File: config.mk
export PLATFORM = asap7
export DESIGN_NAME = seq_alu
export DESIGN_NICKNAME = d
export VERILOG_FILES = /design/src/rtl/seq_alu.sv
export SDC_FILE = /design/constraint.sdc
export NUM_CORES = 1
export LEC_CHECK = 0
export BUFFER_PORTS_ARGS = -buffer_cell BUFx3_ASAP7_75t_R
export CAP_MARGIN = 20
export CELL_PAD_IN_SITES_DETAIL_PLACEMENT = 0
export CELL_PAD_IN_SITES_GLOBAL_PLACEMENT = 2
export CORE_ASPECT_RATIO = 0.75
export CORE_MARGIN = 0.75
export CORE_UTILIZATION = 30
export CORNER = TC
export CTS_CLUSTER_DIAMETER = 20
export DETAILED_ROUTE_END_ITERATION = 8
export HOLD_SLACK_MARGIN = 2.0
export PLACE_DENSITY_LB_ADDON = 0.1
export SYNTH_ARGS = -nofsm -noshare
export SYNTH_HDL_FRONTEND = slang
export SYNTH_SLANG_ARGS = --single-unit
File: constraint.sdc
# times in ps, capacitances in fF
create_clock -name clk -period 740 [get_ports clk]
set_input_delay 74 -clock clk [delete_from_list [all_inputs] [get_ports clk]]
set_output_delay 74 -clock clk [all_outputs]
set_load 2 [all_outputs]
File: src/rtl/seq_alu.sv
// seq_alu: multi-cycle ALU with iterative unsigned multiply/divide and valid/ready handshakes
module seq_alu #(
  parameter int W = 32
) (
  input  logic         clk,
  input  logic         reset,
  input  logic         in_valid,
  output logic         in_ready,
  input  logic [3:0]   op,
  input  logic [W-1:0] srcA,
  input  logic [W-1:0] srcB,
  output logic         out_valid,
  input  logic         out_ready,
  output logic [W-1:0] res_lo,
  output logic [W-1:0] res_hi,
  output logic         zero,
  output logic         div0,
  output logic         busy
);
  localparam int CW = $clog2(W) + 1;
  typedef enum logic [1:0] {IDLE, CALC, DONE} state_t;
  state_t r_state, w_next;
  logic [CW-1:0] r_cnt;
  logic [3:0] r_op;
  logic [W-1:0] r_opnd, r_lo, r_hi, w_res;
  logic r_div0, w_acc, w_dz, w_multi;
  logic [W:0] w_sum, w_rem, w_diff;
  assign w_acc = in_valid & in_ready;
  assign w_dz = op == 4'b1001 && srcB == '0;
  assign w_multi = (op == 4'b1000 || op == 4'b1001) && !w_dz;
  assign w_sum = {1'b0, r_hi} + {1'b0, r_opnd};
  assign w_rem = {r_hi, r_lo[W-1]};
  assign w_diff = w_rem - {1'b0, r_opnd};
  assign in_ready = r_state == IDLE;
  assign busy = r_state != IDLE;
  assign out_valid = r_state == DONE;
  assign res_lo = r_lo;
  assign res_hi = r_hi;
  assign zero = r_lo == '0;
  assign div0 = r_div0;
  // single-cycle result from the live operands, registered at the accept edge
  always_comb
    w_res = op == 4'b0000 ? srcA & srcB :
            op == 4'b0001 ? srcA | srcB :
            op == 4'b0010 ? srcA + srcB :
            op == 4'b0100 ? srcA & ~srcB :
            op == 4'b0101 ? srcA | ~srcB :
            op == 4'b0110 ? srcA - srcB :
            op == 4'b0111 ? {{(W-1){1'b0}}, $signed(srcA) < $signed(srcB)} : '0;
  // state register
  always_ff @(posedge clk or posedge reset)
    if (reset) r_state <= IDLE;
    else r_state <= w_next;
  // next state: divide by zero skips CALC, multi-cycle ops run W steps
  always_comb begin
    w_next = r_state;
    case (r_state)
      IDLE: if (w_acc) w_next = w_multi ? CALC : DONE;
      CALC: if (r_cnt == CW'(1)) w_next = DONE;
      DONE: if (out_ready) w_next = IDLE;
      default: w_next = IDLE;
    endcase
  end
  // operand latch, one shift-add / restoring shift-subtract step per CALC cycle
  always_ff @(posedge clk or posedge reset)
    if (reset) begin
      r_cnt <= '0;
      r_op <= '0;
      r_opnd <= '0;
      r_lo <= '0;
      r_hi <= '0;
      r_div0 <= 1'b0;
    end else if (w_acc) begin
      r_op <= op;
      r_div0 <= w_dz;
      r_cnt <= w_multi ? CW'(W) : '0;
      r_opnd <= op == 4'b1000 ? srcA : srcB;
      r_lo <= w_multi ? (op == 4'b1000 ? srcB : srcA) : w_dz ? '1 : w_res;
      r_hi <= w_dz ? srcA : '0;
    end else if (r_state == CALC) begin
      r_cnt <= r_cnt - CW'(1);
      if (r_op == 4'b1000) begin
        r_hi <= r_lo[0] ? w_sum[W:1] : {1'b0, r_hi[W-1:1]};
        r_lo <= {r_lo[0] ? w_sum[0] : r_hi[0], r_lo[W-1:1]};
      end else begin
        r_hi <= w_diff[W] ? w_rem[W-1:0] : w_diff[W-1:0];
        r_lo <= {r_lo[W-2:0], !w_diff[W]};
      end
    end
endmodule

==> flow_metrics.env, run 1 <==
export IMPL_status="complete, no violations"
export IMPL_crit_path_end="res_hi[2]"
export IMPL_cts_tree="built"
export IMPL_fin_area_um2=278
export IMPL_die_w_um=35.9
export IMPL_rows=95
export IMPL_synth_compound_gate_area_share=0.336
export IMPL_p_clk_frac=0.050
export IMPL_p_sw_mw=1.25
export IMPL_hold_path_class="input pin to asynchronous set/reset pin"
export IMPL_yosys_register_bits=109
export IMPL_core_um2=881
export IMPL_syn_to_final_growth_pct=4.72
export IMPL_diodes=0
export IMPL_crit_required_ps=788
export IMPL_clock_latency_ps=64
export IMPL_r2r_slack_ps=146
export IMPL_die_h_um=27.3
export IMPL_ys_warn_count=1
export IMPL_synth_simple_area_share=0.223
export IMPL_grt_max_degree=89
export IMPL_rsz0062_at_grt="no"
export IMPL_min_period_ps=594
export IMPL_antenna_left=0
export IMPL_worst_pin_slew_ps=300
export IMPL_synth_comb_area_leader="compound AO/OA/AOI/OAI gates"
export IMPL_drtPass1Iterations=7
export IMPL_syn_avg_cell_area_um2=0.118
export IMPL_total_power_mw=2.66
export IMPL_hold_viol=0
export IMPL_seqPwrFrac=0.200
export IMPL_via_per_inst=8.88
export IMPL_critPathCaptureType="flop"
export IMPL_synth_async_sr_flop_share=1.00
export IMPL_clk_pin_slew_ps=23
export IMPL_grt_total_usage=0.116
export IMPL_synth_xor_area_frac=0.138
export IMPL_max_freq_ghz=1.68
export IMPL_setup_viol=0
export IMPL_ctsResizeCount=0
export IMPL_r2r_cells=14
export IMPL_grt_pass1_vias=19200
export IMPL_ios=141
export IMPL_crit_fanout=19
export IMPL_critical_path_class="flop to flop"
export IMPL_gp_congestion=0.586
export IMPL_drt_iter0_markers=559
export IMPL_cellInternalPower_mw=1.42
export IMPL_r2r_end="res_hi[2]"
export IMPL_final_layout_size_suffix_gt1_frac=0.447
export IMPL_slew_violations=0
export IMPL_fin_crit_sh=0.803
export IMPL_fin_nets=2390
export IMPL_p_sw_frac=0.468
export IMPL_powerDensity_mw_per_mm2=9570
export IMPL_initial_core_util=0.302
export IMPL_h_tree_depth=3
export IMPL_dp_final_hpwl_um=7320
export IMPL_synth_cell_types=46
export IMPL_portBuffers=140
export IMPL_placed_area_um2=275
export IMPL_postCtsSetupBuffers=0
export IMPL_setup_tns_ps=0
export IMPL_critPathLaunchType="flop"
export IMPL_cp_arrival_ps=642
export IMPL_drcViolationCount=0
export IMPL_crit_start="res_lo[31]"
export IMPL_worst_ir_drop_vdd_v=0.00217
export IMPL_hold_ws_ps=16.0
export IMPL_avgRoutedWirePerCell_um=3.80
export IMPL_wirelength_um=9710
export IMPL_numCtsBuffers=9
export IMPL_clock_sinks=109
export IMPL_clock_root_buffer="BUFx8"
export IMPL_power_frac_comb=0.750
export IMPL_maxCapViolCount=0
export IMPL_p_leak_nw=208
export IMPL_vias=22700
export IMPL_clockBufferDepth=2
export IMPL_synthAdderAreaFrac=0.0540
export IMPL_fp_dieArea_um2=978
export IMPL_yosysSeqAreaShare=0.156
export IMPL_globalRouteOverflowTotal=0
export IMPL_hold_buffers=0
export IMPL_clock_skew_ps=5.07
export IMPL_slew_headroom=0.0635
export IMPL_synth_flop_cell="DFFASRHQNx1"
export IMPL_syn_inst=2247
export IMPL_r2r_start="res_lo[31]"
export IMPL_syn_cell_area_um2=266
export IMPL_grt_pass1_wl_um=13400
kinds of logic (layout without fill, tap and decap cells):
kind of cell | after synthesis | in the layout
AO/OA/AOI/OAI | 754 | 754
AND/OR/NAND/NOR | 651 | 651
other | 1 | 109
XOR/XNOR | 227 | 227
buffers and inverters | 399 | 361
adder cells (fa/ha/maj) | 106 | 106
flip-flops | 109 | 109
synthesized netlist by cell type (all sizes together), types with 51 or more instances:
cell / n / area share
AND2: 197 / 0.065
AND3: 53 / 0.017
AO21: 201 / 0.066
AO221: 53 / 0.029
AOI21: 61 / 0.027
BUF: 220 / 0.063
DFFASRHQN: 109 / 0.16
INV: 179 / 0.030
MAJ: 100 / 0.049
NAND2: 168 / 0.055
NOR2: 51 / 0.017
OA21: 103 / 0.040
OA211: 110 / 0.048
OR2: 56 / 0.018
XNOR2: 145 / 0.088
XOR2: 82 / 0.049
cell usage in the layout (no fill, tap or decap), types with 7 or more instances in the layout:
cell and n:
DFFASRHQNx1 109, NAND2x1 168, NOR2x1 51, AO22x1 26, OR4x1 22, AO21x1 200
AOI21x1 61, TIEHIx1 109, OA211x2 110, AOI22x1 18, BUFx3 161, BUFx8 10
OR2x2 56, OA21x2 103, INVx2 8, OA31x2 11, AO221x1 53, AOI211x1 17
AO32x1 44, XOR2x2 82, OAI21x1 43, AND4x1 28, AND2x2 197, XNOR2x1 12
AO211x2 7, OA22x2 23, AND3x1 53, MAJx2 100, INVx1 170, AO31x2 17
XNOR2x2 133, OR5x1 7, OR3x1 49, OAI22x1 14, NAND3x1 10
area by class of cell:
cell class	instances	area, um2
Tap cell	238	6.94
Inverter	179	7.98
Clock buffer	12	2.03
Clock inverter	4	0.875
Timing Repair Buffer	166	14.8
Tie cell	109	4.77
Multi-Input combinational cell	1738	200
Fill cell	4356	603
Sequential cell	109	41.3
layer usage:
| layer | share of wire | GRT usage | wire [um] | vias to the layer above |
|---|---|---|---|---|
| M1 | - | - | - | 7894 |
| M2 | 0.47 | 0.314 | 4560 | 13400 |
| M3 | 0.45 | 0.215 | 4320 | 1255 |
| M4 | 0.074 | 0.0288 | 714 | 112 |
| M5 | 0.012 | 0.00911 | 113 | 0 |
| M6 | 0 | 0 | 0 | 0 |
| M7 | 0 | 0 | 0 | - |
through the flow:
stage,util,setup slack (ps),instances
6_report,0.316,146,2555
5_1_grt,0.316,127,2555
4_1_cts,0.316,151,2555
3_5_place_dp,0.313,156,2539
3_3_place_gp,0.313,163,2539
2_1_floorplan,-,216,2355
how the worst min path moves through the flow:
stage | from | endpoint | slack [ps] | depth (start not counted)
CTS | reset | res_hi[26] | 13 | 2
global route | reset | res_hi[26] | 10 | 2
finish | reset | res_hi[26] | 16 | 2
detailed placement | r_opnd[1] | r_opnd[1] | 59 | 1
global placement | r_opnd[1] | r_opnd[1] | 58 | 1
floorplan | r_opnd[1] | r_opnd[1] | 56 | 1
power groups by stage:
stage / combinational (mW) / clock, mW / sequential, mW
2_1_floorplan: 1.88 / 0 / 0.368
3_3_place_gp: 2.00 / 0 / 0.540
3_5_place_dp: 2.00 / 0 / 0.540
4_1_cts: 2.00 / 0.136 / 0.535
5_1_grt: 2.09 / 0.141 / 0.548
6_report: 2.00 / 0.133 / 0.532
critical path, stage by stage, from the launching register on:
cell and delay [ps]:
DFFASRHQNx1 86, INVx1 34, NOR2x1 24, FAx1 38
MAJx2 34, MAJx2 30, AO211x2 40, AO21x1 37
NAND2x1 23, AO21x1 28, BUFx3 38, NAND3x2 67
AND2x2 38, OA31x2 25, OA22x2 22
registers in the layout, summed over array words and instances, names as in the netlist:
signal,flops
r_opnd,32
res_hi,32
res_lo,32
r_cnt,6
r_op,4
r_state,2
div0,1
No activity file was read; power rests on OpenSTA's default activity.
==> run 2: changes to the inputs <==
- clock period: 740 -> 590 ps (I/O delays scaled with it)
==> flow_metrics.env, run 2 (synthesis results as in run 1) <==
export IMPL_status="complete, no violations"
export IMPL_setup_viol=0
export IMPL_p_sw_frac=0.468
export IMPL_initial_core_util=0.302
export IMPL_crit_required_ps=637
export IMPL_setup_tns_ps=0
export IMPL_ctsResizeCount=0
export IMPL_fp_dieArea_um2=978
export IMPL_postCtsSetupBuffers=0
export IMPL_seqPwrFrac=0.177
export IMPL_dp_final_hpwl_um=7420
export IMPL_ios=141
export IMPL_clk_pin_slew_ps=24
export IMPL_globalRouteOverflowTotal=0
export IMPL_cp_arrival_ps=606
export IMPL_path_delay_family="compound AO/OA/AOI/OAI gates"
export IMPL_wirelength_um=9750
export IMPL_worst_ir_drop_vdd_v=0.00272
export IMPL_hold_buffers=0
export IMPL_vias=22900
export IMPL_clock_sinks=109
export IMPL_p_sw_mw=1.59
export IMPL_slowest_delay_ps=67
export IMPL_p_clk_frac=0.047
export IMPL_crit_path_top_delay_cell="NAND3x2"
export IMPL_hold_path_class="input pin to asynchronous set/reset pin"
export IMPL_multi_input_area_um2=200
export IMPL_final_core_util=0.320
export IMPL_drtPass1Iterations=5
export IMPL_hold_ws_ps=12.1
export IMPL_seq_area_um2=41.3
export IMPL_power_frac_comb=0.776
export IMPL_layout_common_cells="200 x AO21x1, 198 x BUFx3, 197 x AND2x2"
export IMPL_core_um2=881
export IMPL_critPathLaunchType="flop"
export IMPL_slew_violations=0
export IMPL_clock_skew_ps=6.38
export IMPL_max_freq_ghz=1.79
export IMPL_diodes=0
export IMPL_num_fill_cells=4408
export IMPL_clockBufferDepth=2
export IMPL_r2r_slack_ps=30
export IMPL_layout_commonest_cell="AO21x1"
export IMPL_final_layout_size_suffix_gt1_frac=0.457
export IMPL_cellInternalPower_mw=1.81
export IMPL_crit_top_cell="AO21x1"
export IMPL_slew_headroom=0.230
export IMPL_min_period_ps=560
export IMPL_fin_nets=2432
export IMPL_crit_fanout=19
export IMPL_h_tree_depth=3
export IMPL_drcViolationCount=0
export IMPL_antenna_left=0
export IMPL_critical_path_class="flop to flop"
export IMPL_path_buf_inv=2
export IMPL_syn_to_final_growth_pct=6.21
export IMPL_powerDensity_mw_per_mm2=12000
export IMPL_p_leak_nw=215
export IMPL_portBuffers=140
export IMPL_worst_pin_slew_ps=246
export IMPL_hold_viol=0
export IMPL_via_per_inst=8.82
export IMPL_drt_iter0_markers=511
export IMPL_r2r_end="res_hi[24]"
export IMPL_r2r_cells=14
export IMPL_die_w_um=35.9
export IMPL_rows=95
export IMPL_grt_pass1_vias=19200
export IMPL_cts_tree="built"
export IMPL_maxCapViolCount=0
export IMPL_numCtsBuffers=9
export IMPL_clock_root_buffer="BUFx8"
export IMPL_die_h_um=27.3
export IMPL_avgRoutedWirePerCell_um=3.75
export IMPL_r2r_start="res_lo[31]"
export IMPL_grt_max_degree=110
export IMPL_rsz0062_at_grt="no"
export IMPL_critPathCaptureType="flop"
export IMPL_fin_crit_sh=0.949
export IMPL_grt_total_usage=0.117
export IMPL_clock_latency_ps=66
export IMPL_crit_chain="INVx1 -> NOR2x1 -> FAx1 -> MAJx2 -> MAJx2 -> AO211x2 -> AO21x1 -> NAND2x1 -> AO21x1 -> BUFx3 -> NAND3x2 -> AO21x1 -> AND3x1 -> OA31x2"
export IMPL_grt_pass1_wl_um=13400
export IMPL_gp_congestion=0.591
[run 2: worst register-to-register path: stages, from the launching register on]
cell and delay (ps):
DFFASRHQNx1 64, INVx1 23, NOR2x1 21, FAx1 37, MAJx2 34, MAJx2 31, AO211x2 41, AO21x1 35
NAND2x1 22, AO21x1 27, BUFx3 39, NAND3x2 74, AO21x1 42, AND3x1 26, OA31x2 27
[run 2: how the worst max path moves through the flow]
stage | start | slack, ps | endpoint | depth (start not counted)
final | res_lo[31] | 30 | res_hi[24] | 14
after global routing | res_lo[31] | 13 | res_hi[24] | 14
after CTS | res_lo[31] | 36 | res_hi[24] | 14
after detailed placement | res_lo[31] | 39 | res_hi[2] | 14
after global placement | res_lo[31] | 44 | res_hi[24] | 14
after floorplan | res_hi[1] | 66 | res_hi[26] | 15
[run 2: per-stage QoR]
stage	setup WS (ps)	instance area, um2	total power [mW]	instances
6_report	30.2	282	3.40	2597
3_5_place_dp	38.6	279	3.24	2580
2_1_floorplan	66.5	270	2.82	2355
5_1_grt	12.6	282	3.54	2597
4_1_cts	35.8	282	3.41	2596
3_3_place_gp	43.5	279	3.25	2580
[run 2: power by group through the flow]
| stage | registers [mW] | clock network (mW) | logic [mW] |
|---|---|---|---|
| 2_1_floorplan | 0.461 | 0 | 2.35 |
| 3_3_place_gp | 0.611 | 0 | 2.64 |
| 3_5_place_dp | 0.612 | 0 | 2.63 |
| 4_1_cts | 0.605 | 0.164 | 2.64 |
| 5_1_grt | 0.618 | 0.169 | 2.75 |
| 6_report | 0.603 | 0.160 | 2.64 |
[run 2: routing by layer]
layer  wire [um]  vias up  global-route usage
M1             -     7980                   -
M2          4570    13600               0.313
M3          4460     1239               0.223
M4           620      106              0.0194
M5            99        0              0.0105
M6             0        0                   0
M7             0        -                   0
[run 2: cell type report]
cell class	count	share of cell area
clock buffers	10	0.00584
repair buffers	208	0.0678
well taps	238	0.0246
multi-input cells	1738	0.707
clock inverters	6	0.00315
tie cells	109	0.0169
flip-flops and latches	109	0.146
inverters	179	0.0283
==> run 3: changes to the inputs <==
- CTS_BUF_LIST: unset -> BUFx2_ASAP7_75t_R
==> flow_metrics.env, run 3 (synthesis results as in run 1) <==
export IMPL_seqPwrFrac=0.179
export IMPL_hold_viol=0
export IMPL_p_sw_frac=0.473
export IMPL_fin_nets=2477
export IMPL_critPathLaunchType="flop"
export IMPL_rsz0062_at_grt="no"
export IMPL_setup_viol=0
export IMPL_syn_to_final_growth_pct=7.10
export IMPL_diodes=0
export IMPL_initial_core_util=0.302
export IMPL_powerDensity_mw_per_mm2=11800
export IMPL_portBuffers=140
export IMPL_min_from="srcB[19]"
export IMPL_die_w_um=35.9
export IMPL_crit_start="res_lo[31]"
export IMPL_avgRoutedWirePerCell_um=3.70
export IMPL_clockBufferDepth=2
export IMPL_final_layout_size_suffix_gt1_frac=0.467
export IMPL_ctsResizeCount=0
export IMPL_ios=141
export IMPL_gp_congestion=0.591
export IMPL_dp_cells=2580
export IMPL_core_um2=881
export IMPL_r2r_end="res_hi[24]"
export IMPL_layout_commonest_cell="AO21x1"
export IMPL_wirelength_um=9770
export IMPL_slew_violations=0
export IMPL_critPathCaptureType="flop"
export IMPL_vias=23300
export IMPL_worst_ir_drop_vdd_v=0.00271
export IMPL_rows=95
export IMPL_clock_sinks=109
export IMPL_globalRouteOverflowTotal=0
export IMPL_hold_path_class="input pin to flop"
export IMPL_grt_total_usage=0.117
export IMPL_p_clk_frac=0.036
export IMPL_cp_arrival_ps=639
export IMPL_crit_required_ps=663
export IMPL_cts_tree="built"
export IMPL_slew_headroom=0.220
export IMPL_drtPass1Iterations=4
export IMPL_fin_crit_sh=0.960
export IMPL_drt_iter0_markers=497
export IMPL_fp_dieArea_um2=978
export IMPL_min_period_ps=566
export IMPL_drcViolationCount=0
export IMPL_layout_cells_non_filler=2642
export IMPL_wl_m4_um=620
export IMPL_route_m3_wl_um=4470
export IMPL_r2r_start="res_lo[31]"
export IMPL_numCtsBuffers=9
export IMPL_die_h_um=27.3
export IMPL_grt_pass1_vias=19300
export IMPL_grt_max_degree=110
export IMPL_min_to="r_opnd[19]"
export IMPL_critical_path_class="flop to flop"
export IMPL_r2r_slack_ps=24
export IMPL_power_frac_comb=0.785
export IMPL_setup_tns_ps=0
export IMPL_clock_skew_ps=10.6
export IMPL_cellInternalPower_mw=1.77
export IMPL_clock_root_buffer="BUFx2"
export IMPL_wl_m2_um=4580
export IMPL_h_tree_depth=3
export IMPL_p_sw_mw=1.59
export IMPL_crit_fanout=19
export IMPL_via_per_inst=8.83
export IMPL_p_leak_nw=216
export IMPL_grt_pass1_wl_um=13400
export IMPL_status="complete, no violations"
export IMPL_max_freq_ghz=1.77
export IMPL_layout_common_cells="200 x AO21x1, 198 x BUFx3, 197 x AND2x2"
export IMPL_whs_path_depth=4
export IMPL_clk_pin_slew_ps=71
export IMPL_maxCapViolCount=0
export IMPL_dp_final_hpwl_um=7420
export IMPL_antenna_left=0
export IMPL_r2r_cells=14
export IMPL_worst_pin_slew_ps=250
export IMPL_clock_latency_ps=93
-- run 3: metal layers --
metal / vias up / track usage / part of all wire
M7: - / 0 / 0.00010
M6: 2 / 0 / 0
M5: 2 / 0.0103 / 0.010
M4: 105 / 0.0189 / 0.063
M3: 1293 / 0.224 / 0.46
M2: 13800 / 0.313 / 0.47
M1: 8071 / - / -
-- run 3: worst max-delay path: stages (launching register included) --
cell	delay, ps
DFFASRHQNx1	74
INVx1	23
NOR2x1	21
FAx1	37
MAJx2	34
MAJx2	30
AO211x2	40
AO21x1	34
NAND2x1	21
AO21x1	27
BUFx3	39
NAND3x2	62
AO21x1	30
AND3x1	26
OA31x2	27
-- run 3: through the flow --
| step | utilization | setup WS [ps] | hold WS (ps) | cell area (um2) | power, mW |
|---|---|---|---|---|---|
| 2_1_floorplan | - | 66.5 | 56.0 | 270 | 2.82 |
| 3_3_place_gp | 0.317 | 43.5 | 57.9 | 279 | 3.25 |
| 3_5_place_dp | 0.317 | 38.6 | 58.8 | 279 | 3.24 |
| 4_1_cts | 0.321 | 22.8 | 2.13 | 283 | 3.37 |
| 5_1_grt | 0.323 | 2.34 | 2.12 | 285 | 3.51 |
| 6_report | 0.323 | 23.8 | 15.1 | 285 | 3.37 |
-- run 3: layout make-up --
type                    count  area [um2]
repair buffers            253        22.4
multi-input cells        1738         200
clock buffers              10       0.729
inverters                 179        7.98
tie cells                 109        4.77
well taps                 238        6.94
fillers                  4434         596
clock inverters             6       0.889
flip-flops and latches    109        41.3
-- run 3: power by group through the flow --
| stage | registers (mW) | clock network (mW) | logic [mW] |
|---|---|---|---|
| 2_1_floorplan | 0.461 | 0 | 2.35 |
| 3_3_place_gp | 0.611 | 0 | 2.64 |
| 3_5_place_dp | 0.612 | 0 | 2.63 |
| 4_1_cts | 0.603 | 0.126 | 2.64 |
| 5_1_grt | 0.616 | 0.131 | 2.76 |
| 6_report | 0.601 | 0.121 | 2.64 |
-- run 3: worst max-delay path by stage --
stage	to	cells after the start
after detailed placement	res_hi[2]	14
after floorplan	res_hi[26]	15
after global placement	res_hi[24]	14
after CTS	res_hi[24]	14
final	res_hi[24]	14
after global routing	res_hi[24]	14
-- run 3: what timing repair did --
| action | 4_1_cts | 5_1_grt |
|---|---|---|
| hold endpoints to repair | 76 | 17 |
| hold buffers | 31 | 14 |
| setup buffers | 0 | 0 |
| setup endpoints to repair | 0 | 1 |
